This design was run with modified .lib files in place of the original ASAP7 PDK's. Gate delays, capacitances and power were changed (see the excerpt below), so these are not the results of the original ASAP7. The PDK's .lef, .gds and wire RC files are unchanged.

### src/rtl/sosanh_pkg.sv
// Shared definitions for the sosanh comparator arbiter.
//   WIDTH_DEF : default operand width in bits
//   state_t   : arbiter FSM state encoding
package sosanh_pkg;

    localparam int unsigned WIDTH_DEF = 4;

    typedef enum logic [1:0] {
        IDLE  = 2'd0,
        GRANT = 2'd1,
        CMP   = 2'd2,
        DONE  = 2'd3
    } state_t;

endpackage

### src/rtl/sosanh_arbiter_if.sv
// Request/result bundle between two requesters and the comparator arbiter.
//   req0/a0/b0, req1/a1/b1 : level requests with their operands
//   gnt0/gnt1, done0/done1 : one-cycle grant / completion pulses
//   gt/lt/eq, busy         : last compare result, arbiter activity
//   master : requester side, slave : arbiter side
interface sosanh_arbiter_if
    import sosanh_pkg::*;
#(
    parameter int unsigned WIDTH = WIDTH_DEF
);

    logic             req0;
    logic [WIDTH-1:0] a0;
    logic [WIDTH-1:0] b0;
    logic             req1;
    logic [WIDTH-1:0] a1;
    logic [WIDTH-1:0] b1;
    logic             gnt0;
    logic             gnt1;
    logic             done0;
    logic             done1;
    logic             gt;
    logic             lt;
    logic             eq;
    logic             busy;

    modport master (
        output req0, a0, b0, req1, a1, b1,
        input  gnt0, gnt1, done0, done1, gt, lt, eq, busy
    );

    modport slave (
        input  req0, a0, b0, req1, a1, b1,
        output gnt0, gnt1, done0, done1, gt, lt, eq, busy
    );

endinterface

### src/rtl/sosanh.sv
// Unsigned magnitude comparator, purely combinational.
//   a, b : operands
//   x    : a > b,  y : a < b,  z : a == b
module sosanh
    import sosanh_pkg::*;
#(
    parameter int unsigned WIDTH = WIDTH_DEF
) (
    input  logic [WIDTH-1:0] a,
    input  logic [WIDTH-1:0] b,
    output logic             x,
    output logic             y,
    output logic             z
);

    assign x = (a > b);
    assign y = (a < b);
    assign z = (a == b);

endmodule

### src/rtl/sosanh_arbiter.sv
// Round-robin arbiter sharing one comparator between two requesters.
//   clk, rst : clock, asynchronous active-high reset
//   bus      : requests/operands in; grants, done pulses, result, busy out
// All outputs are registered and change on the edge that enters a state,
// so gnt is seen in GRANT, the result from CMP on, and done in DONE.
module sosanh_arbiter
    import sosanh_pkg::*;
#(
    parameter int unsigned WIDTH = WIDTH_DEF
) (
    input  logic               clk,
    input  logic               rst,
    sosanh_arbiter_if.slave    bus
);

    state_t           state_q, state_d;
    logic             winner_q, winner_d;
    logic             prefer_q, prefer_d;
    logic [WIDTH-1:0] op_a_q, op_a_d;
    logic [WIDTH-1:0] op_b_q, op_b_d;
    logic             gnt0_q, gnt0_d, gnt1_q, gnt1_d;
    logic             done0_q, done0_d, done1_q, done1_d;
    logic             gt_q, gt_d, lt_q, lt_d, eq_q, eq_d;
    logic             busy_q, busy_d;
    logic             win_c;
    logic             cmp_gt, cmp_lt, cmp_eq;

    // Single shared comparator on the latched operands
    sosanh #(.WIDTH(WIDTH)) u_cmp (
        .a (op_a_q),
        .b (op_b_q),
        .x (cmp_gt),
        .y (cmp_lt),
        .z (cmp_eq)
    );

    // A lone requester wins; on contention the preferred one wins
    assign win_c = (bus.req0 && bus.req1) ? prefer_q : bus.req1;

    // State register
    always_ff @(posedge clk or posedge rst) begin
        if (rst) state_q <= IDLE;
        else     state_q <= state_d;
    end

    // Next-state logic
    always_comb begin
        state_d = state_q;
        case (state_q)
            IDLE:    if (bus.req0 || bus.req1) state_d = GRANT;
            GRANT:   state_d = CMP;
            CMP:     state_d = DONE;
            DONE:    state_d = IDLE;
            default: state_d = IDLE;
        endcase
    end

    // Output / datapath next values, loaded on entry to the next state
    always_comb begin
        winner_d = winner_q;
        prefer_d = prefer_q;
        op_a_d   = op_a_q;
        op_b_d   = op_b_q;
        gnt0_d   = 1'b0;
        gnt1_d   = 1'b0;
        done0_d  = 1'b0;
        done1_d  = 1'b0;
        gt_d     = gt_q;
        lt_d     = lt_q;
        eq_d     = eq_q;
        busy_d   = (state_d != IDLE);
        case (state_q)
            IDLE: begin
                if (bus.req0 || bus.req1) begin
                    winner_d = win_c;
                    gnt0_d   = ~win_c;
                    gnt1_d   = win_c;
                    op_a_d   = win_c ? bus.a1 : bus.a0;
                    op_b_d   = win_c ? bus.b1 : bus.b0;
                end
            end
            GRANT: begin
                gt_d = cmp_gt;
                lt_d = cmp_lt;
                eq_d = cmp_eq;
            end
            CMP: begin
                done0_d = ~winner_q;
                done1_d = winner_q;
            end
            DONE: begin
                // The requester just served loses the next tie
                prefer_d = ~winner_q;
            end
            default: ;
        endcase
    end

    // Output and datapath registers
    always_ff @(posedge clk or posedge rst) begin
        if (rst) begin
            winner_q <= 1'b0;
            prefer_q <= 1'b0;
            op_a_q   <= '0;
            op_b_q   <= '0;
            gnt0_q   <= 1'b0;
            gnt1_q   <= 1'b0;
            done0_q  <= 1'b0;
            done1_q  <= 1'b0;
            gt_q     <= 1'b0;
            lt_q     <= 1'b0;
            eq_q     <= 1'b0;
            busy_q   <= 1'b0;
        end else begin
            winner_q <= winner_d;
            prefer_q <= prefer_d;
            op_a_q   <= op_a_d;
            op_b_q   <= op_b_d;
            gnt0_q   <= gnt0_d;
            gnt1_q   <= gnt1_d;
            done0_q  <= done0_d;
            done1_q  <= done1_d;
            gt_q     <= gt_d;
            lt_q     <= lt_d;
            eq_q     <= eq_d;
            busy_q   <= busy_d;
        end
    end

    assign bus.gnt0  = gnt0_q;
    assign bus.gnt1  = gnt1_q;
    assign bus.done0 = done0_q;
    assign bus.done1 = done1_q;
    assign bus.gt    = gt_q;
    assign bus.lt    = lt_q;
    assign bus.eq    = eq_q;
    assign bus.busy  = busy_q;

endmodule

### src/flat_wrapper.sv
// flat-port wrapper written by rule: the top's interface ports become plain ports
module sosanh_arbiter_flat import sosanh_pkg::*;
#(
    parameter int unsigned WIDTH = WIDTH_DEF
)
  (clk, rst, bus_req0, bus_a0, bus_b0, bus_req1, bus_a1, bus_b1, bus_gnt0, bus_gnt1, bus_done0, bus_done1, bus_gt, bus_lt, bus_eq, bus_busy);
  sosanh_arbiter_if #(.WIDTH(WIDTH)) bus_i ();
  input  logic clk;
  input  logic rst;
  input wire logic [$bits(bus_i.req0)-1:0] bus_req0;
  input wire logic [$bits(bus_i.a0)-1:0] bus_a0;
  input wire logic [$bits(bus_i.b0)-1:0] bus_b0;
  input wire logic [$bits(bus_i.req1)-1:0] bus_req1;
  input wire logic [$bits(bus_i.a1)-1:0] bus_a1;
  input wire logic [$bits(bus_i.b1)-1:0] bus_b1;
  output wire logic [$bits(bus_i.gnt0)-1:0] bus_gnt0;
  output wire logic [$bits(bus_i.gnt1)-1:0] bus_gnt1;
  output wire logic [$bits(bus_i.done0)-1:0] bus_done0;
  output wire logic [$bits(bus_i.done1)-1:0] bus_done1;
  output wire logic [$bits(bus_i.gt)-1:0] bus_gt;
  output wire logic [$bits(bus_i.lt)-1:0] bus_lt;
  output wire logic [$bits(bus_i.eq)-1:0] bus_eq;
  output wire logic [$bits(bus_i.busy)-1:0] bus_busy;
  assign bus_i.req0 = bus_req0;
  assign bus_i.a0 = bus_a0;
  assign bus_i.b0 = bus_b0;
  assign bus_i.req1 = bus_req1;
  assign bus_i.a1 = bus_a1;
  assign bus_i.b1 = bus_b1;
  assign bus_gnt0 = bus_i.gnt0;
  assign bus_gnt1 = bus_i.gnt1;
  assign bus_done0 = bus_i.done0;
  assign bus_done1 = bus_i.done1;
  assign bus_gt = bus_i.gt;
  assign bus_lt = bus_i.lt;
  assign bus_eq = bus_i.eq;
  assign bus_busy = bus_i.busy;
  sosanh_arbiter #(.WIDTH(WIDTH)) u_core (.clk(clk), .rst(rst), .bus(bus_i));
endmodule
### config.mk
export PLATFORM = asap7
export DESIGN_NAME = sosanh_arbiter_flat
export DESIGN_NICKNAME = d
export VERILOG_FILES = /design/src/rtl/sosanh_pkg.sv /design/src/rtl/sosanh_arbiter_if.sv /design/src/rtl/sosanh.sv /design/src/rtl/sosanh_arbiter.sv /design/src/flat_wrapper.sv
export SDC_FILE = /design/constraint.sdc
export NUM_CORES = 1
export LEC_CHECK = 0
export BC_NLDM_LIB_FILES = /design/modified/asap7sc7p5t_AO_RVT_FF_nldm_211120.lib /design/modified/asap7sc7p5t_INVBUF_RVT_FF_nldm_220122.lib /design/modified/asap7sc7p5t_OA_RVT_FF_nldm_211120.lib /design/modified/asap7sc7p5t_SIMPLE_RVT_FF_nldm_211120.lib /design/modified/asap7sc7p5t_SEQ_RVT_FF_nldm_220123.lib
export BUFFER_PORTS_ARGS = -buffer_cell BUFx2_ASAP7_75t_R
export CAP_MARGIN = 20
export CELL_PAD_IN_SITES_DETAIL_PLACEMENT = 2
export CELL_PAD_IN_SITES_GLOBAL_PLACEMENT = 2
export CORE_MARGIN = 2
export CORE_UTILIZATION = 30
export CORNER = BC
export DETAILED_ROUTE_END_ITERATION = 6
export GPL_ROUTABILITY_DRIVEN = 0
export HOLD_SLACK_MARGIN = 10.0
export PLACE_DENSITY_LB_ADDON = 0.05
export SLEW_MARGIN = 20
export SYNTH_ARGS = -nofsm -noshare
export SYNTH_HDL_FRONTEND = slang
export SYNTH_SLANG_ARGS = --single-unit
### constraint.sdc
# times in ps, capacitances in fF
create_clock -name clk -period 290 [get_ports clk]
set_input_delay 58 -clock clk [delete_from_list [all_inputs] [get_ports clk]]
set_output_delay 58 -clock clk [all_outputs]
set_load 10 [all_outputs]
### asap7_excerpts/config.mk
# From asap7/config.mk (excerpt)
# The design's config.mk overrides what is set with ?=.
export DONT_USE_CELLS          = *x1p*_ASAP7* *xp*_ASAP7*
export DONT_USE_CELLS          += SDF* ICG*
export MIN_ROUTING_LAYER       ?= M2
export MIN_CLK_ROUTING_LAYER   ?= M4
export MAX_ROUTING_LAYER       ?= M7
### asap7_excerpts/tech.lef
# From asap7/lef/asap7_tech_1x_201209.lef (excerpt)
LAYER M1
  TYPE ROUTING ;
  DIRECTION VERTICAL ;
  PITCH 0.036 ;
  WIDTH 0.018 ;
END M1
LAYER M2
  TYPE ROUTING ;
  DIRECTION HORIZONTAL ;
  WIDTH 0.018 ;
  PITCH 0.045 0.036 ;
END M2
LAYER M3
  TYPE ROUTING ;
  DIRECTION VERTICAL ;
  PITCH 0.036 ;
  WIDTH 0.018 ;
END M3
LAYER M4
  TYPE ROUTING ;
  DIRECTION HORIZONTAL ;
  PITCH 0.048 ;
  WIDTH 0.024 ;
END M4
LAYER M5
  TYPE ROUTING ;
  DIRECTION VERTICAL ;
  PITCH 0.048 ;
  WIDTH 0.024 ;
END M5
LAYER M6
  TYPE ROUTING ;
  DIRECTION HORIZONTAL ;
  PITCH 0.064 ;
  WIDTH 0.032 ;
END M6
LAYER M7
  TYPE ROUTING ;
  DIRECTION VERTICAL ;
  PITCH 0.064 ;
  WIDTH 0.032 ;
  TYPE ROUTING ;
  DIRECTION VERTICAL ;
END M7
# From asap7/lef/asap7sc7p5t_28_R_1x_220121a.lef (excerpt)
SITE asap7sc7p5t
  CLASS CORE ;
  SIZE 0.054 BY 0.270 ;
END asap7sc7p5t
### asap7_excerpts/setRC.tcl
# From asap7/setRC.tcl (excerpt)
# kohm/um and fF/um, for estimates until the routed wires are extracted.
set_layer_rc -layer M2 -resistance 4.62311E-02 -capacitance 1.84542E-01
set_layer_rc -layer M3 -resistance 3.63251E-02 -capacitance 1.53955E-01
set_layer_rc -layer M4 -resistance 2.03083E-02 -capacitance 1.89434E-01
set_layer_rc -layer M5 -resistance 1.93005E-02 -capacitance 1.71593E-01
set_layer_rc -layer M6 -resistance 1.18619E-02 -capacitance 1.76146E-01
set_layer_rc -layer M7 -resistance 1.25311E-02 -capacitance 1.47030E-01
set_wire_rc -signal -resistance 3.23151E-02 -capacitance 1.73323E-01
set_wire_rc -clock -resistance 5.13971E-02 -capacitance 1.44549E-01
### asap7_excerpts/modified/cells.lib
/* modified .lib (not the original values) */
/* An excerpt, not the whole library; the values are the modified ones that the flow read. It holds,
   for a selection of cell families, the type with the most instances after synthesis (run 1). It
   also covers part of the worst setup path after layout (run 1). Delay tables are given for some
   arcs of that path, cut to the rows and columns near its slews and loads. Of an arc's conditions,
   only those that set its delay on the path are kept. Further tables are examples, with their first
   few index points only. All files have the units and conditions of the first. Other cells,
   attributes and tables are omitted. */
/* /design/modified/asap7sc7p5t_AO_RVT_FF_nldm_211120.lib (modified) */
library (asap7sc7p5t_AO_RVT_FF_nldm_211120) {
  delay_model : table_lookup;
  capacitive_load_unit (1,ff);
  leakage_power_unit : "1pW";
  time_unit : "1ps";
  voltage_unit : "1V";
  nom_voltage : 0.77;
  lu_table_template (delay_template_7x7_x1) {
    variable_1 : input_net_transition;
    variable_2 : total_output_net_capacitance;
  }
  power_lut_template (power_template_7x7_x1) {
    variable_1 : input_transition_time;
    variable_2 : total_output_net_capacitance;
  }
  cell (AO221x1_ASAP7_75t_R) {
    area : 0.1458;
    leakage_power () {
      value : 45.0278;
    }
    pin (Y) {
      direction : output;
      function : "(A1 * A2) + (B1 * B2) + (C)";
      timing () {
        related_pin : "B1";
        timing_sense : positive_unate;
        timing_type : combinational;
        when : "(A1 * !A2 * B2 * !C)";
        cell_rise (delay_template_7x7_x1) {
          index_1 ("80, 160");
          index_2 ("0.72, 1.44");
          values ( \
            "24.7279, 26.9698", \
            "30.5548, 32.9985" \
          );
        }
      }
      internal_power () {
        related_pin : "C";
        when : "(!A1 * !A2 * !B1 * !B2)";
        rise_power (power_template_7x7_x1) {
          index_1 ("5, 10, 20");
          index_2 ("0.72, 1.44");
          values ( \
            "0.0768013, 0.0798777", \
            "0.0745482, 0.0774808", \
            "0.0722021, 0.0735115" \
          );
        }
      }
    }
    pin (A1) {
      direction : input;
      capacitance : 0.613546;
    }
    pin (A2) {
      direction : input;
      capacitance : 0.573548;
    }
    pin (B1) {
      direction : input;
      capacitance : 0.667409;
    }
    pin (B2) {
      direction : input;
      capacitance : 0.628976;
    }
    pin (C) {
      direction : input;
      capacitance : 0.625262;
    }
  }
}
/* /design/modified/asap7sc7p5t_INVBUF_RVT_FF_nldm_220122.lib (modified) */
library (asap7sc7p5t_INVBUF_RVT_FF_nldm_211120) {
  lu_table_template (delay_template_7x7_x1) {
    variable_1 : input_net_transition;
    variable_2 : total_output_net_capacitance;
  }
  cell (BUFx3_ASAP7_75t_R) {
    area : 0.08748;
    leakage_power () {
      value : 134.379;
    }
    pin (Y) {
      direction : output;
      function : "A";
      timing () {
        related_pin : "A";
        timing_sense : positive_unate;
        timing_type : combinational;
        cell_rise (delay_template_7x7_x1) {
          index_1 ("5, 10, 20");
          index_2 ("1.44, 2.88, 5.76");
          values ( \
            "12.411, 14.1996, 17.3003", \
            "14.0467, 15.812, 18.9009", \
            "16.9333, 18.7197, 21.822" \
          );
        }
      }
    }
    pin (A) {
      direction : input;
      capacitance : 0.762864;
    }
  }
  cell (INVx1_ASAP7_75t_R) {
    area : 0.04374;
    leakage_power () {
      value : 27.7238;
    }
    pin (Y) {
      direction : output;
      function : "!A";
      timing () {
        related_pin : "A";
        timing_sense : negative_unate;
        timing_type : combinational;
        cell_rise (delay_template_7x7_x1) {
          index_1 ("5, 10, 20");
          index_2 ("0.72, 1.44, 2.88");
          values ( \
            "4.16993, 5.75549, 8.86027", \
            "5.35659, 7.10565, 10.1964", \
            "7.03594, 9.35923, 13.0202" \
          );
        }
      }
    }
    pin (A) {
      direction : input;
      capacitance : 0.724739;
    }
  }
}
/* /design/modified/asap7sc7p5t_OA_RVT_FF_nldm_211120.lib (modified) */
library (asap7sc7p5t_OA_RVT_FF_nldm_211120) {
  lu_table_template (delay_template_7x7_x1) {
    variable_1 : input_net_transition;
    variable_2 : total_output_net_capacitance;
  }
  cell (OA21x2_ASAP7_75t_R) {
    area : 0.10206;
    leakage_power () {
      value : 112.473;
    }
    pin (Y) {
      direction : output;
      function : "(A1 * B) + (A2 * B)";
      timing () {
        related_pin : "A1";
        timing_sense : positive_unate;
        timing_type : combinational;
        cell_rise (delay_template_7x7_x1) {
          index_1 ("5, 10, 20");
          index_2 ("1.44, 2.88, 5.76");
          values ( \
            "14.0443, 16.3166, 20.209", \
            "15.3566, 17.6295, 21.5188", \
            "17.8726, 20.1221, 24.0035" \
          );
        }
      }
    }
    pin (A1) {
      direction : input;
      capacitance : 0.581256;
    }
    pin (A2) {
      direction : input;
      capacitance : 0.609581;
    }
    pin (B) {
      direction : input;
      capacitance : 0.598142;
    }
  }
}
/* /design/modified/asap7sc7p5t_SIMPLE_RVT_FF_nldm_211120.lib (modified) */
library (asap7sc7p5t_SIMPLE_RVT_FF_nldm_250407) {
  lu_table_template (delay_template_7x7) {
    variable_1 : input_net_transition;
    variable_2 : total_output_net_capacitance;
  }
  power_lut_template (power_template_7x7) {
    variable_1 : input_transition_time;
    variable_2 : total_output_net_capacitance;
  }
  cell (AND2x2_ASAP7_75t_R) {
    area : 0.08748;
    cell_leakage_power : 99.6146;
    leakage_power () {
      value : 99.6146;
    }
    pin (Y) {
      direction : output;
      function : "(A * B)";
    }
    pin (A) {
      direction : input;
      capacitance : 0.672977;
    }
    pin (B) {
      direction : input;
      capacitance : 0.686643;
    }
  }
  cell (AND4x1_ASAP7_75t_R) {
    area : 0.10206;
    pin (Y) {
      direction : output;
      function : "(A * B * C * D)";
      timing () {
        related_pin : "A";
        timing_sense : positive_unate;
        timing_type : combinational;
        cell_rise (delay_template_7x7) {
          index_1 ("20, 40, 80, 160");
          index_2 ("2.88, 5.76, 11.52");
          values ( \
            "43.2684, 55.2092, 77.2703", \
            "48.9172, 61.0563, 83.2121", \
            "56.5935, 68.7178, 91.3783", \
            "68.2168, 80.214, 102.532" \
          );
        }
      }
    }
    pin (A) {
      direction : input;
      capacitance : 0.782532;
    }
    pin (B) {
      direction : input;
      capacitance : 0.730492;
    }
    pin (C) {
      direction : input;
      capacitance : 0.728412;
    }
    pin (D) {
      direction : input;
      capacitance : 0.749767;
    }
  }
  cell (MAJx2_ASAP7_75t_R) {
    area : 0.13122;
    cell_leakage_power : 120.469;
    leakage_power () {
      value : 120.469;
    }
    pin (Y) {
      direction : output;
      function : "(A * B) + (A * C) + (B * C)";
      timing () {
        related_pin : "A";
        timing_sense : positive_unate;
        timing_type : combinational;
        cell_rise (delay_template_7x7) {
          index_1 ("5, 10, 20");
          index_2 ("1.44, 2.88");
          values ( \
            "20.4299, 23.5907", \
            "22.2055, 25.3614", \
            "25.7178, 28.8643" \
          );
        }
      }
    }
    pin (A) {
      direction : input;
      capacitance : 0.679892;
    }
    pin (B) {
      direction : input;
      capacitance : 1.28822;
    }
    pin (C) {
      direction : input;
      capacitance : 1.10937;
    }
  }
  cell (NAND2x1_ASAP7_75t_R) {
    area : 0.08748;
    cell_leakage_power : 65.7205;
    leakage_power () {
      value : 65.7205;
    }
    pin (Y) {
      direction : output;
      function : "(!A) + (!B)";
      timing () {
        related_pin : "A";
        timing_sense : negative_unate;
        timing_type : combinational;
        cell_rise (delay_template_7x7) {
          index_1 ("5, 10");
          index_2 ("0.72, 1.44, 2.88");
          values ( \
            "11.3998, 14.3431, 20.0645", \
            "13.8092, 16.7701, 22.5304" \
          );
        }
      }
    }
    pin (A) {
      direction : input;
      capacitance : 1.07898;
    }
    pin (B) {
      direction : input;
      capacitance : 1.08055;
    }
  }
  cell (NOR2x1_ASAP7_75t_R) {
    area : 0.08748;
    cell_leakage_power : 37.157;
    leakage_power () {
      value : 37.157;
    }
    pin (Y) {
      direction : output;
      function : "(!A * !B)";
      timing () {
        related_pin : "A";
        timing_sense : negative_unate;
        timing_type : combinational;
        cell_rise (delay_template_7x7) {
          index_1 ("5, 10");
          index_2 ("0.72, 1.44, 2.88");
          values ( \
            "7.34494, 9.38989, 13.3896", \
            "8.66425, 10.7745, 14.7941" \
          );
        }
      }
      internal_power () {
        related_pin : "B";
        rise_power (power_template_7x7) {
          index_1 ("5, 10");
          index_2 ("0.72, 1.44, 2.88");
          values ( \
            "0.407944, 0.417372, 0.424954", \
            "0.397462, 0.40528, 0.415584" \
          );
        }
      }
    }
    pin (A) {
      direction : input;
      capacitance : 1.1766;
    }
    pin (B) {
      direction : input;
      capacitance : 1.19253;
    }
  }
  cell (OR2x2_ASAP7_75t_R) {
    area : 0.08748;
    cell_leakage_power : 70.4873;
    leakage_power () {
      value : 70.4873;
    }
    pin (Y) {
      direction : output;
      function : "(A) + (B)";
      timing () {
        related_pin : "A";
        timing_sense : positive_unate;
        timing_type : combinational;
        cell_rise (delay_template_7x7) {
          index_1 ("5, 10");
          index_2 ("1.44, 2.88, 5.76");
          values ( \
            "18.426, 21.4643, 26.8205", \
            "20.4393, 23.4697, 28.8359" \
          );
        }
      }
    }
    pin (A) {
      direction : input;
      capacitance : 0.671719;
    }
    pin (B) {
      direction : input;
      capacitance : 0.669289;
    }
  }
  cell (TIEHIx1_ASAP7_75t_R) {
    area : 0.04374;
    cell_leakage_power : 0.856198;
    leakage_power () {
      value : 0.856198;
    }
    pin (H) {
      direction : output;
      function : "1";
    }
  }
  cell (XOR2x2_ASAP7_75t_R) {
    area : 0.16038;
    cell_leakage_power : 107.25;
    leakage_power () {
      value : 107.25;
    }
    pin (Y) {
      direction : output;
      function : "(A * !B) + (!A * B)";
      timing () {
        related_pin : "A";
        timing_sense : non_unate;
        timing_type : combinational;
        cell_rise (delay_template_7x7) {
          index_1 ("5, 10, 20");
          index_2 ("1.44, 2.88");
          values ( \
            "26.2874, 29.2294", \
            "27.9572, 30.9039", \
            "30.8613, 33.8104" \
          );
        }
      }
    }
    pin (A) {
      direction : input;
      capacitance : 0.995826;
    }
    pin (B) {
      direction : input;
      capacitance : 1.08174;
    }
  }
}
/* /design/modified/asap7sc7p5t_SEQ_RVT_FF_nldm_220123.lib (modified) */
library (asap7sc7p5t_SEQ_RVT_FF_nldm_220123) {
  lu_table_template (delay_template_7x7) {
    variable_1 : input_net_transition;
    variable_2 : total_output_net_capacitance;
  }
  power_lut_template (passive_power_template_7x1) {
    variable_1 : input_transition_time;
  }
  cell (DFFASRHQNx1_ASAP7_75t_R) {
    area : 0.37908;
    leakage_power () {
      value : 196.391;
    }
    pin (QN) {
      direction : output;
      function : "IQN";
      timing () {
        related_pin : "CLK";
        timing_sense : non_unate;
        timing_type : rising_edge;
        cell_rise (delay_template_7x7) {
          index_1 ("20, 40, 80");
          index_2 ("2.88, 5.76, 11.52, 23.04");
          values ( \
            "67.7251, 80.6949, 102.797, 143.959", \
            "72.989, 85.9579, 108.051, 149.238", \
            "79.8853, 92.8463, 114.951, 156.051" \
          );
        }
      }
    }
    pin (CLK) {
      direction : input;
      capacitance : 0.52831;
      internal_power () {
        when : "(!D * !RESETN * !SETN * !QN)";
        rise_power (passive_power_template_7x1) {
          index_1 ("5, 10, 20");
          values ( \
            "0.257565, 0.253838, 0.250228" \
          );
        }
      }
    }
    pin (D) {
      direction : input;
      capacitance : 0.6546;
    }
    pin (RESETN) {
      direction : input;
      capacitance : 0.843054;
    }
    pin (SETN) {
      direction : input;
      capacitance : 1.22268;
    }
    ff (IQN,IQNN) {
      clear : "!SETN";
      clocked_on : "CLK";
      next_state : "!D";
      preset : "!RESETN";
    }
  }
}
Results with the modified .lib:
## Use of the excerpt's cells after synthesis (run 1)

Cells by type:

| library cell | number | area (um^2) |
|---|---|---|
| DFFASRHQNx1 | 20 | 7.582 |
| INVx1 | 17 | 0.744 |
| NOR2x1 | 9 | 0.787 |
| AO221x1 | 8 | 1.166 |
| BUFx3 | 5 | 0.437 |
| OA21x2 | 4 | 0.408 |
| NAND2x1 | 4 | 0.350 |
| XOR2x2 | 3 | 0.481 |
| AND2x2 | 3 | 0.262 |
| AND4x1 | 2 | 0.204 |
| OR2x2 | 2 | 0.175 |
| MAJx2 | 1 | 0.131 |
| TIEHIx1 | 1 | 0.044 |
| other types (11) | 14 | 1.531 |
| all cells | 93 | 14.303 |

## Cell delays on the worst setup path of the routed design (run 1)

With extracted wires. A load is pins plus wire; the timer also models wire resistance, so a delay can differ from the table's value at that load.

- Path kind: register to register
- Clock arrival at the launching flip-flop: 36.4 ps

Arc by arc:

| library cell | pins | edge in and out | wire delay to the input (ps) | input slew (ps) | load capacitance (fF) | arc delay (ps) | output arrival (ps) |
|---|---|---|---|---|---|---|---|
| DFFASRHQNx1 | CLK -> QN | rise -> rise | 0.0 | 26.8 | 7.04 | 87.2 | 123.6 |
| AND4x1 | A -> Y | rise -> rise | 0.5 | 70.2 | 8.14 | 75.6 | 199.7 |
| AO221x1 | B1 -> Y | rise -> rise | 1.5 | 80.1 | 0.74 | 24.8 | 226.0 |

- Arrival: 226.0 ps
- Data required time: 311.5 ps
- Setup slack: 85.5 ps

Results with the modified .lib:
==> reports/results.ini, run 1 <==
[run_status]
status = complete, no violations

[worst_setup_path]
path_cells = AND4x1, AO221x1
crit_type = reg -> reg
cpPeakStageDelay_ps = 87
r2r_slack_ps = 85
rr_startpoint = u_core.state_q[0]$_DFF_PP0_
crit_path_start = u_core.state_q[0]$_DFF_PP0_
cp-start-kind = flop
reg2regPathDepth = 2
critPathMaxFanout = 9
cp-end-kind = flop
timing.rr.end = u_core.op_b_q[0]$_DFFE_PP0P_
critical_path_required_ps = 311
path_buf_inv = 0
cp_top_family = flip-flops
crit_arrival_ps = 226
slowest_stage = DFFASRHQNx1

[routing]
vias = 951
wl_um = 312
avgViaCountPerCell = 5.14
antenna_left = 0
m4WireLength_um = 33
wl_per_cell_um = 1.69
dr.pass1.iters = 4
wl_m2_um = 120
wl_m3_um = 143
drc = 0
drt_iter0_drc = 28

[job]
drv_cap = 0

[timing]
fin_skew_ps = 2.98
relSlewSlack_pct = 67.6
fmax_mhz = 4890
period_needed_ps = 205
slew_violations = 0
hold_viol_final = 0
whs_ps = 25.6
finalSetupViolations = 0
tightestPinTransition_ps = 104
final.setup.tns_ps = 0
fin_crit_sh_pct = 70.5
rsz0062_at_grt = false

[floorplanning]
start_util_pct = 32.4
rows = 24
fp.dieW_um = 10.9
core_area_um2 = 44.1
io_pins = 28
die_area_um2 = 119
die_h_um = 10.9

[placed_design]
hpwl_um = 252
portBuffers = 27
placed_cells = 182

[finish]
instances_no_fill = 185
area_growth_pct = 27.8
finalNetCount = 159
n_antenna_cell = 0
drive_gt1_share_pct = 34.3

[clocking]
numCtsBuffers = 3
cts_max_path_buffers = 2
cts_hold_buffers = 0
cts_tree = done
h-tree-depth = 1
cts-root-buf = BUFx2
cts_resized = 0
clk_pin_slew_ps = 27
postCtsSetupBuffers = 0
clkLatencyLatePin_ps = 37
clock_sinks = 20

[yosys]
syn_inst = 93
seq_area_frac_synth_pct = 53.0
ys_ff_latch = 20
syn_area_um2 = 14.3
synth_cell_type_count = 24
ys_warn_count = 1
avgSynthCellArea_um2 = 0.154

[global_routing]
grt_pass1_vias = 972
grt_max_degree = 21
grt_overflow = 0
grtUsageTotal_pct = 3.29
grt_pass1_wl_um = 494

[power_and_ir_drop]
power_w = 0.000512
ir_worst_vdd_mv = 2.94
power_leakage_nw = 6.90
power.density_mw_per_mm2 = 28000

[hold_path]
min_to = u_core.op_a_q[0]$_DFFE_PP0P_
holdPathStages = 2
worstHoldStart = bus_a0[0]
hold_path_class = in -> reg

==> flip-flops by register name, indices dropped and copies added (netlist names) <==
register,flops
u_core.bus.busy,1
u_core.bus.done0,1
u_core.bus.done1,1
u_core.bus.eq,1
u_core.bus.gnt0,1
u_core.bus.gnt1,1
u_core.bus.gt,1
u_core.bus.lt,1
u_core.op_a_q,4
u_core.op_b_q,4
u_core.prefer_q,1
u_core.state_q,2
u_core.winner_q,1
==> cell usage in the layout, fill, tap and decap left out <==
master	count
AND2x2	3
AND3x1	2
AND4x1	2
AO21x1	3
AO221x1	8
AO222x2	1
BUFx2	30
DFFASRHQNx1	20
INVx1	17
INVx2	1
MAJx2	1
NAND2x1	4
NOR2x1	9
OA211x2	1
OA21x2	4
OAI21x1	1
OAI22x1	1
OR2x2	2
OR2x4	1
OR3x1	1
OR4x1	1
TIEHIx1	20
XOR2x1	1
XOR2x2	3
==> metal layers <==
layer | global-route usage (%) | vias to the layer above | share of wire, %
M1 | - | 371 | -
M2 | 6.51 | 519 | 38
M3 | 6.19 | 46 | 46
M4 | 2.03 | 15 | 11
M5 | 1.36 | 0 | 4.5
M6 | 0 | 0 | 0
M7 | 0 | - | 0
==> cell usage after synthesis, drive strengths merged <==
master,number,area [um^2]
DFFASRHQN,20,7.58
INV,18,0.802
NOR2,9,0.787
AO221,8,1.17
BUF,5,0.437
NAND2,4,0.350
OA21,4,0.408
XOR2,4,0.656
AND2,3,0.262
AO21,3,0.262
OR2,3,0.292
AND3,2,0.175
AND4,2,0.204
AO222,1,0.175
MAJ,1,0.131
OA211,1,0.117
OAI21,1,0.117
OAI22,1,0.146
OR3,1,0.0875
OR4,1,0.102
TIEHI,1,0.0437
==> power by group <==
group          internal (W)  switching (W)  leakage (nW)
clock network    0.00000936      0.0000320         0.134
logic              0.000110       0.000175          4.42
registers          0.000133      0.0000536          2.34
total              0.000252       0.000260          6.90
==> cell families (layout without fill, tap and decap cells) <==
group / count (synthesis) / after routing / synth area share [%]
and+or+nand+nor: 25 / 25 / 15.8
buffers and inverters: 23 / 48 / 8.66
DFF: 20 / 20 / 53.0
AOI/OAI and AO/OA: 19 / 19 / 16.7
xor gates and xnor gates: 4 / 4 / 4.59
adders and majority gates: 1 / 1 / 0.917
other: 1 / 20 / 0.306
==> worst max path at each step <==
stage               cells past startpoint  slack, ps                           end
finish                                  2         85  u_core.op_b_q[0]$_DFFE_PP0P_
global placement                        2         92  u_core.op_a_q[1]$_DFFE_PP0P_
detailed placement                      2         89  u_core.op_a_q[2]$_DFFE_PP0P_
global route                            2         80  u_core.op_a_q[0]$_DFFE_PP0P_
CTS                                     2         84  u_core.op_a_q[2]$_DFFE_PP0P_
floorplan                               4        103     u_core.bus.eq$_DFFE_PP0P_
==> worst reg2reg max path, delay by kind of cell, from the launching register on <==
kind | cells | stage delay (ps)
simple gates | 1 | 76
flops | 1 | 87
compound gates | 1 | 26
==> cell type report <==
cell class	instances	area, um^2
clock buffers	3	0.219
fillers	285	25.8
repair buffers	27	1.97
inverters	18	0.802
well taps	48	1.40
tie cells	20	0.875
flip-flops and latches	20	7.58
multi-input cells	49	5.44
==> stage by stage <==
| stage | utilization, % | cell area [um^2] | setup slack, ps |
|---|---|---|---|
| after CTS | 41.5 | 18.3 | 83.7 |
| after floorplan | - | 15.1 | 103 |
| after global routing | 41.5 | 18.3 | 79.5 |
| final | 41.5 | 18.3 | 85.5 |
| after global placement | 41.0 | 18.1 | 92.4 |
| after detailed placement | 41.0 | 18.1 | 89.4 |
No activity file was read; power rests on OpenSTA's default activity.
==> run 2: changes to the inputs <==
--- a/config.mk
+++ b/config.mk
@@ -5,6 +5,7 @@
 export SDC_FILE = /design/constraint.sdc
 export NUM_CORES = 1
 export LEC_CHECK = 0
+export ABC_AREA = 1
 export BC_NLDM_LIB_FILES = /design/modified/asap7sc7p5t_AO_RVT_FF_nldm_211120.lib /design/modified/asap7sc7p5t_INVBUF_RVT_FF_nldm_220122.lib /design/modified/asap7sc7p5t_OA_RVT_FF_nldm_211120.lib /design/modified/asap7sc7p5t_SIMPLE_RVT_FF_nldm_211120.lib /design/modified/asap7sc7p5t_SEQ_RVT_FF_nldm_220123.lib
 export BUFFER_PORTS_ARGS = -buffer_cell BUFx2_ASAP7_75t_R
 export CAP_MARGIN = 20
==> constraint.sdc (replaced) <==
# times in ps, capacitances in fF
create_clock -name clk -period 200 [get_ports clk]
set_input_delay 40 -clock clk [delete_from_list [all_inputs] [get_ports clk]]
set_output_delay 40 -clock clk [all_outputs]
set_load 10 [all_outputs]
Results with the modified .lib:
==> reports/results.ini, run 2 <==
[run_status]
status = complete, no violations

[global_routing]
grtUsageTotal_pct = 3.53
grt_pass1_wl_um = 562
grt_max_degree = 21
grt_overflow = 0
grt_pass1_vias = 1191

[worst_setup_path]
reg2regPathDepth = 6
critical_path_required_ps = 225
critPathMaxFanout = 10
crit_arrival_ps = 213
cp-end-kind = flop
r2r_slack_ps = 11
crit_type = reg -> reg
cp-start-kind = flop

[timing]
fin_skew_ps = 2.53
period_needed_ps = 189
finalSetupViolations = 0
slew_violations = 0
tightestPinTransition_ps = 107
final.setup.tns_ps = 0
fin_crit_sh_pct = 94.3
rsz0062_at_grt = false
relSlewSlack_pct = 66.6
hold_viol_final = 0
fmax_mhz = 5300

[clocking]
cts_resized = 0
clkLatencyLatePin_ps = 39
cts_tree = done
clk_pin_slew_ps = 31
cts_max_path_buffers = 2
numCtsBuffers = 3
h-tree-depth = 1
cts-root-buf = BUFx2
clock_sinks = 20

[placed_design]
hpwl_um = 277
dpl_cell_area_um2 = 20.0
portBuffers = 27

[hold_path]
holdPathStages = 4
hold_path_class = in -> reg

[yosys]
yosys.area.top_type = DFFASRHQNx1
seq_area_frac_synth_pct = 48.4
ys_ff_latch = 20
synthFlopType = DFFASRHQNx1
ys_warn_count = 1
syn_area_um2 = 15.7
syn_inst = 111
synth_top_cell_area_share_pct = 48.4
synthTopCellsByCount = INVx1, DFFASRHQNx1, NOR2x1, OAI21x1
synth_cell_type_count = 20
yosysMostFrequentCell = INVx1
avgSynthCellArea_um2 = 0.141
synth_area_leaders = DFFASRHQNx1, INVx1, OAI21x1, NOR2x1, AOI22x1
async_flop_share_pct = 100

[finish]
regArea_um2 = 7.58
n_antenna_cell = 0
n_fill_cell = 353
postLayoutCellArea_um2 = 21.8
layout_common_cells = BUFx2, INVx1, DFFASRHQNx1, TIEHIx1
finalNetCount = 203
multi_input_area_um2 = 6.42
area_growth_pct = 39.2
drive_gt1_share_pct = 35.2
layout_commonest_cell = BUFx2
top_regs = u_core.op_a_q: 4 flops, u_core.op_b_q: 4 flops, u_core.state_q: 2 flops

[routing]
vias = 1098
dr.pass1.iters = 4
wl_m3_um = 164
drc = 0
wl_um = 338
antenna_left = 0
m4WireLength_um = 37
drt_iter0_drc = 16
wl_m2_um = 120
avgViaCountPerCell = 4.69
wl_per_cell_um = 1.44

[floorplanning]
fp.dieW_um = 11.2
die_h_um = 11.2
die_area_um2 = 126
io_pins = 28
rows = 26
start_util_pct = 31.3
core_area_um2 = 50.0

[power_and_ir_drop]
power_leakage_nw = 8.25
ir_worst_vdd_mv = 4.70
power.density_mw_per_mm2 = 40900

[job]
drv_cap = 0

==> run 2: changes by cell type after synthesis, sizes merged, moves of 3 or more <==
cell   change
NOR2       +3
OA21       -4
INV       +14
AO21       +4
OAI21     +10
BUF        -4
AOI21      +7
AO221      -8
AOI22      +6
==> run 2: per-stage QoR <==
step / total power [W] / setup slack, ps / std cells / utilization, % / hold WS [ps]
2_1_floorplan: 0.000709 / 18.7 / 130 / - / 35.6
3_3_place_gp: 0.000777 / 24.5 / 210 / 40.0 / 48.4
3_5_place_dp: 0.000785 / 23.8 / 210 / 40.0 / 48.8
4_1_cts: 0.000888 / 5.07 / 231 / 43.0 / 16.7
5_1_grt: 0.000937 / 2.46 / 234 / 43.6 / 15.1
6_report: 0.000892 / 11.4 / 234 / 43.6 / 16.6
==> run 2: kinds of logic (layout without fill, tap and decap cells) <==
group                     count (synthesis)  in the layout  synth area share, %
AOI/OAI and AO/OA                        33             33                 25.5
xor gates and xnor gates                  2              2                 2.05
buffers and inverters                    33             85                 10.3
DFF                                      20             20                 48.4
other                                     1             20                0.279
and+or+nand+nor                          22             22                 13.4
==> run 2: critical path, stage by stage, from the launching register on <==
cell	delay, ps
DFFASRHQNx1	72
NAND2x2	17
BUFx3	20
NOR2x2	24
AOI22x1	15
OAI21x1	6
BUFx2	14
==> run 2: path summary, 6_finish.rpt <==
path                                             startpoint                           end
worst max-delay path            u_core.state_q[0]$_DFF_PP0_  u_core.op_b_q[1]$_DFFE_PP0P_
worst min-delay path                              bus_a1[3]  u_core.op_a_q[3]$_DFFE_PP0P_
worst max register to register  u_core.state_q[0]$_DFF_PP0_  u_core.op_b_q[1]$_DFFE_PP0P_
worst min register to register    u_core.bus.eq$_DFFE_PP0P_     u_core.bus.eq$_DFFE_PP0P_
max in group asynchronous                               rst     u_core.bus.eq$_DFFE_PP0P_
min in group asynchronous                               rst     u_core.bus.gnt1$_DFF_PP0_
==> run 2: final cells by class <==
class	count	area share, %
Clock buffer	3	1.00
Multi-Input combinational cell	57	29.4
Tie cell	20	4.01
Tap cell	52	6.96
Clock inverter	1	0.334
Sequential cell	20	34.8
Timing Repair Buffer	49	16.7
Inverter	32	6.76
==> run 2: repair_timing <==
action | in CTS | in global routing
setup buffers | 0 | 3
setup endpoints to repair | 0 | 5
hold buffers | 17 | 0
hold endpoints to repair | 11 | 0
==> run 2: power by group <==
group	internal (W)	leakage, nW	total (W)	switching, W
combinational	0.000174	5.73	0.000565	0.000391
sequential	0.000193	2.34	0.000257	0.0000636
clock	0.0000161	0.176	0.0000699	0.0000538
total	0.000383	8.25	0.000892	0.000509
==> run 2: per-layer routing <==
layer / share of wire (%) / up-vias / GRT usage, %
M7: 0 / - / 0
M6: 0 / 0 / 0
M5: 4.7 / 0 / 1.35
M4: 11 / 14 / 2.28
M3: 49 / 49 / 7.29
M2: 36 / 574 / 6.33
M1: - / 461 / -
==> run 3: changes to the inputs <==
--- a/config.mk
+++ b/config.mk
@@ -5,7 +5,6 @@
 export SDC_FILE = /design/constraint.sdc
 export NUM_CORES = 1
 export LEC_CHECK = 0
-export ABC_AREA = 1
 export BC_NLDM_LIB_FILES = /design/modified/asap7sc7p5t_AO_RVT_FF_nldm_211120.lib /design/modified/asap7sc7p5t_INVBUF_RVT_FF_nldm_220122.lib /design/modified/asap7sc7p5t_OA_RVT_FF_nldm_211120.lib /design/modified/asap7sc7p5t_SIMPLE_RVT_FF_nldm_211120.lib /design/modified/asap7sc7p5t_SEQ_RVT_FF_nldm_220123.lib
 export BUFFER_PORTS_ARGS = -buffer_cell BUFx2_ASAP7_75t_R
 export CAP_MARGIN = 20
Results with the modified .lib:
==> reports/results.ini, run 3 (synthesis results as in run 1) <==
[worst_setup_path]
cp-start-kind = flop
crit_path_start = u_core.op_a_q[2]$_DFFE_PP0P_
reg2regPathDepth = 4
rr_startpoint = u_core.op_a_q[2]$_DFFE_PP0P_
crit_arrival_ps = 220
critPathMaxFanout = 4
critical_path_required_ps = 226
cp-end-kind = flop
crit_type = reg -> reg

[power_and_ir_drop]
power.density_mw_per_mm2 = 39300
ir_worst_vdd_mv = 4.64
net-switching-power_w = 0.000395
internal_power_w = 0.000404
p_comb_share_pct = 58.3
power_leakage_nw = 8.41
pwr-share-seq_pct = 31.9
switching_share_pct = 49.4
power_frac_clock_pct = 9.8

[clocking]
clock_sinks = 20
cts_tree = done
cts_max_path_buffers = 2
clk_pin_slew_ps = 29
numCtsBuffers = 3
cts-root-buf = BUFx2
clkLatencyLatePin_ps = 38
h-tree-depth = 1
postCtsSetupBuffers = 0

[finish]
area_growth_pct = 42.1
n_antenna_cell = 0
layout_common_cells = BUFx2, DFFASRHQNx1, TIEHIx1, INVx1, NOR2x1
post-route-util_pct = 46.1
n_fill_cell = 318
layout_commonest_cell = BUFx2
drive_gt1_share_pct = 44.4
top_regs = u_core.op_a_q: 4 flops, u_core.op_b_q: 4 flops, u_core.state_q: 2 flops
finalNetCount = 183

[floorplanning]
die_h_um = 10.9
die_area_um2 = 119
start_util_pct = 32.4
io_pins = 28
rows = 24
fp.dieW_um = 10.9
core_area_um2 = 44.1

[routing]
drt_iter0_drc = 13
wl_m2_um = 131
wl_um = 345
drc = 0
wl_per_cell_um = 1.64
wl_m3_um = 172
m4WireLength_um = 30
vias = 1063
antenna_left = 0
avgViaCountPerCell = 5.06
dr.pass1.iters = 2

[timing]
fin_skew_ps = 2.75
rsz0062_at_grt = false
fin_crit_sh_pct = 97.2
final.setup.tns_ps = 0
relSlewSlack_pct = 66.7
finalSetupViolations = 0
period_needed_ps = 194
fmax_mhz = 5140
slew_violations = 0
hold_viol_final = 0
tightestPinTransition_ps = 107

[global_routing]
grt_overflow = 0
grt_pass1_vias = 1145
grt_max_degree = 21
grtUsageTotal_pct = 3.66
grt_pass1_wl_um = 561

[hold_path]
hold_path_class = in -> async

[placed_design]
portBuffers = 27
hpwl_um = 268

[run_status]
status = complete, no violations

[job]
drv_cap = 0

-- run 3: final timing paths --
path	to	slack, ps
worst max-delay path	u_core.bus.eq$_DFFE_PP0P_	6
worst min-delay path	u_core.bus.gt$_DFFE_PP0P_	10
worst max register to register	u_core.bus.eq$_DFFE_PP0P_	6
worst min register to register	u_core.bus.gt$_DFFE_PP0P_	50
max in group asynchronous	u_core.prefer_q$_DFFE_PP0P_	164
min in group clk	u_core.op_b_q[0]$_DFFE_PP0P_	19
-- run 3: stage by stage --
step	total power [W]	cell area (um^2)	setup slack, ps	hold WS [ps]	std cells
3_3_place_gp	0.000717	18.8	11.2	48.7	190
5_1_grt	0.000834	20.3	2.13	10.3	210
2_1_floorplan	0.000642	15.1	13.5	39.3	112
4_1_cts	0.000811	20.3	4.77	11.4	210
6_report	0.000800	20.3	5.54	9.61	210
3_5_place_dp	0.000725	18.8	8.19	49.7	190
-- run 3: power by group through the flow --
| stage | sequential (W) | combinational, W | clock (W) |
|---|---|---|---|
| floorplan | 0.000250 | 0.000392 | 0 |
| global placement | 0.000258 | 0.000459 | 0 |
| detailed placement | 0.000260 | 0.000465 | 0 |
| CTS | 0.000257 | 0.000473 | 0.0000812 |
| global route | 0.000261 | 0.000490 | 0.0000835 |
| finish | 0.000255 | 0.000466 | 0.0000786 |
-- run 3: area by class of cell --
| cell class | instances | area (um^2) | area share [%] |
|---|---|---|---|
| inverter | 18 | 0.802 | 3.95 |
| multi-input combinational | 49 | 5.44 | 26.8 |
| timing repair buffer | 51 | 3.83 | 18.9 |
| tie | 20 | 0.875 | 4.30 |
| sequential | 20 | 7.58 | 37.3 |
| clock buffer | 4 | 0.394 | 1.94 |
| tap | 48 | 1.40 | 6.89 |
-- run 3: critical path: stages, from the launching register on --
cell         delay, ps
DFFASRHQNx1         78
XOR2x1              28
OR4x1               37
NAND2x1             22
OA21x2              17
-- run 3: routing by layer --
metal	global-route usage (%)	part of all wire [%]	vias up
M1	-	-	421
M2	7.08	38	589
M3	7.43	50	41
M4	2.06	8.7	12
M5	1.23	2.9	0
M6	0	0	0
M7	0	0	-
-- run 3: what timing repair did --
item                                   CTS  global route
resized for setup                        0             0
hold buffers                            16             0
endpoints found under the hold margin    8             0
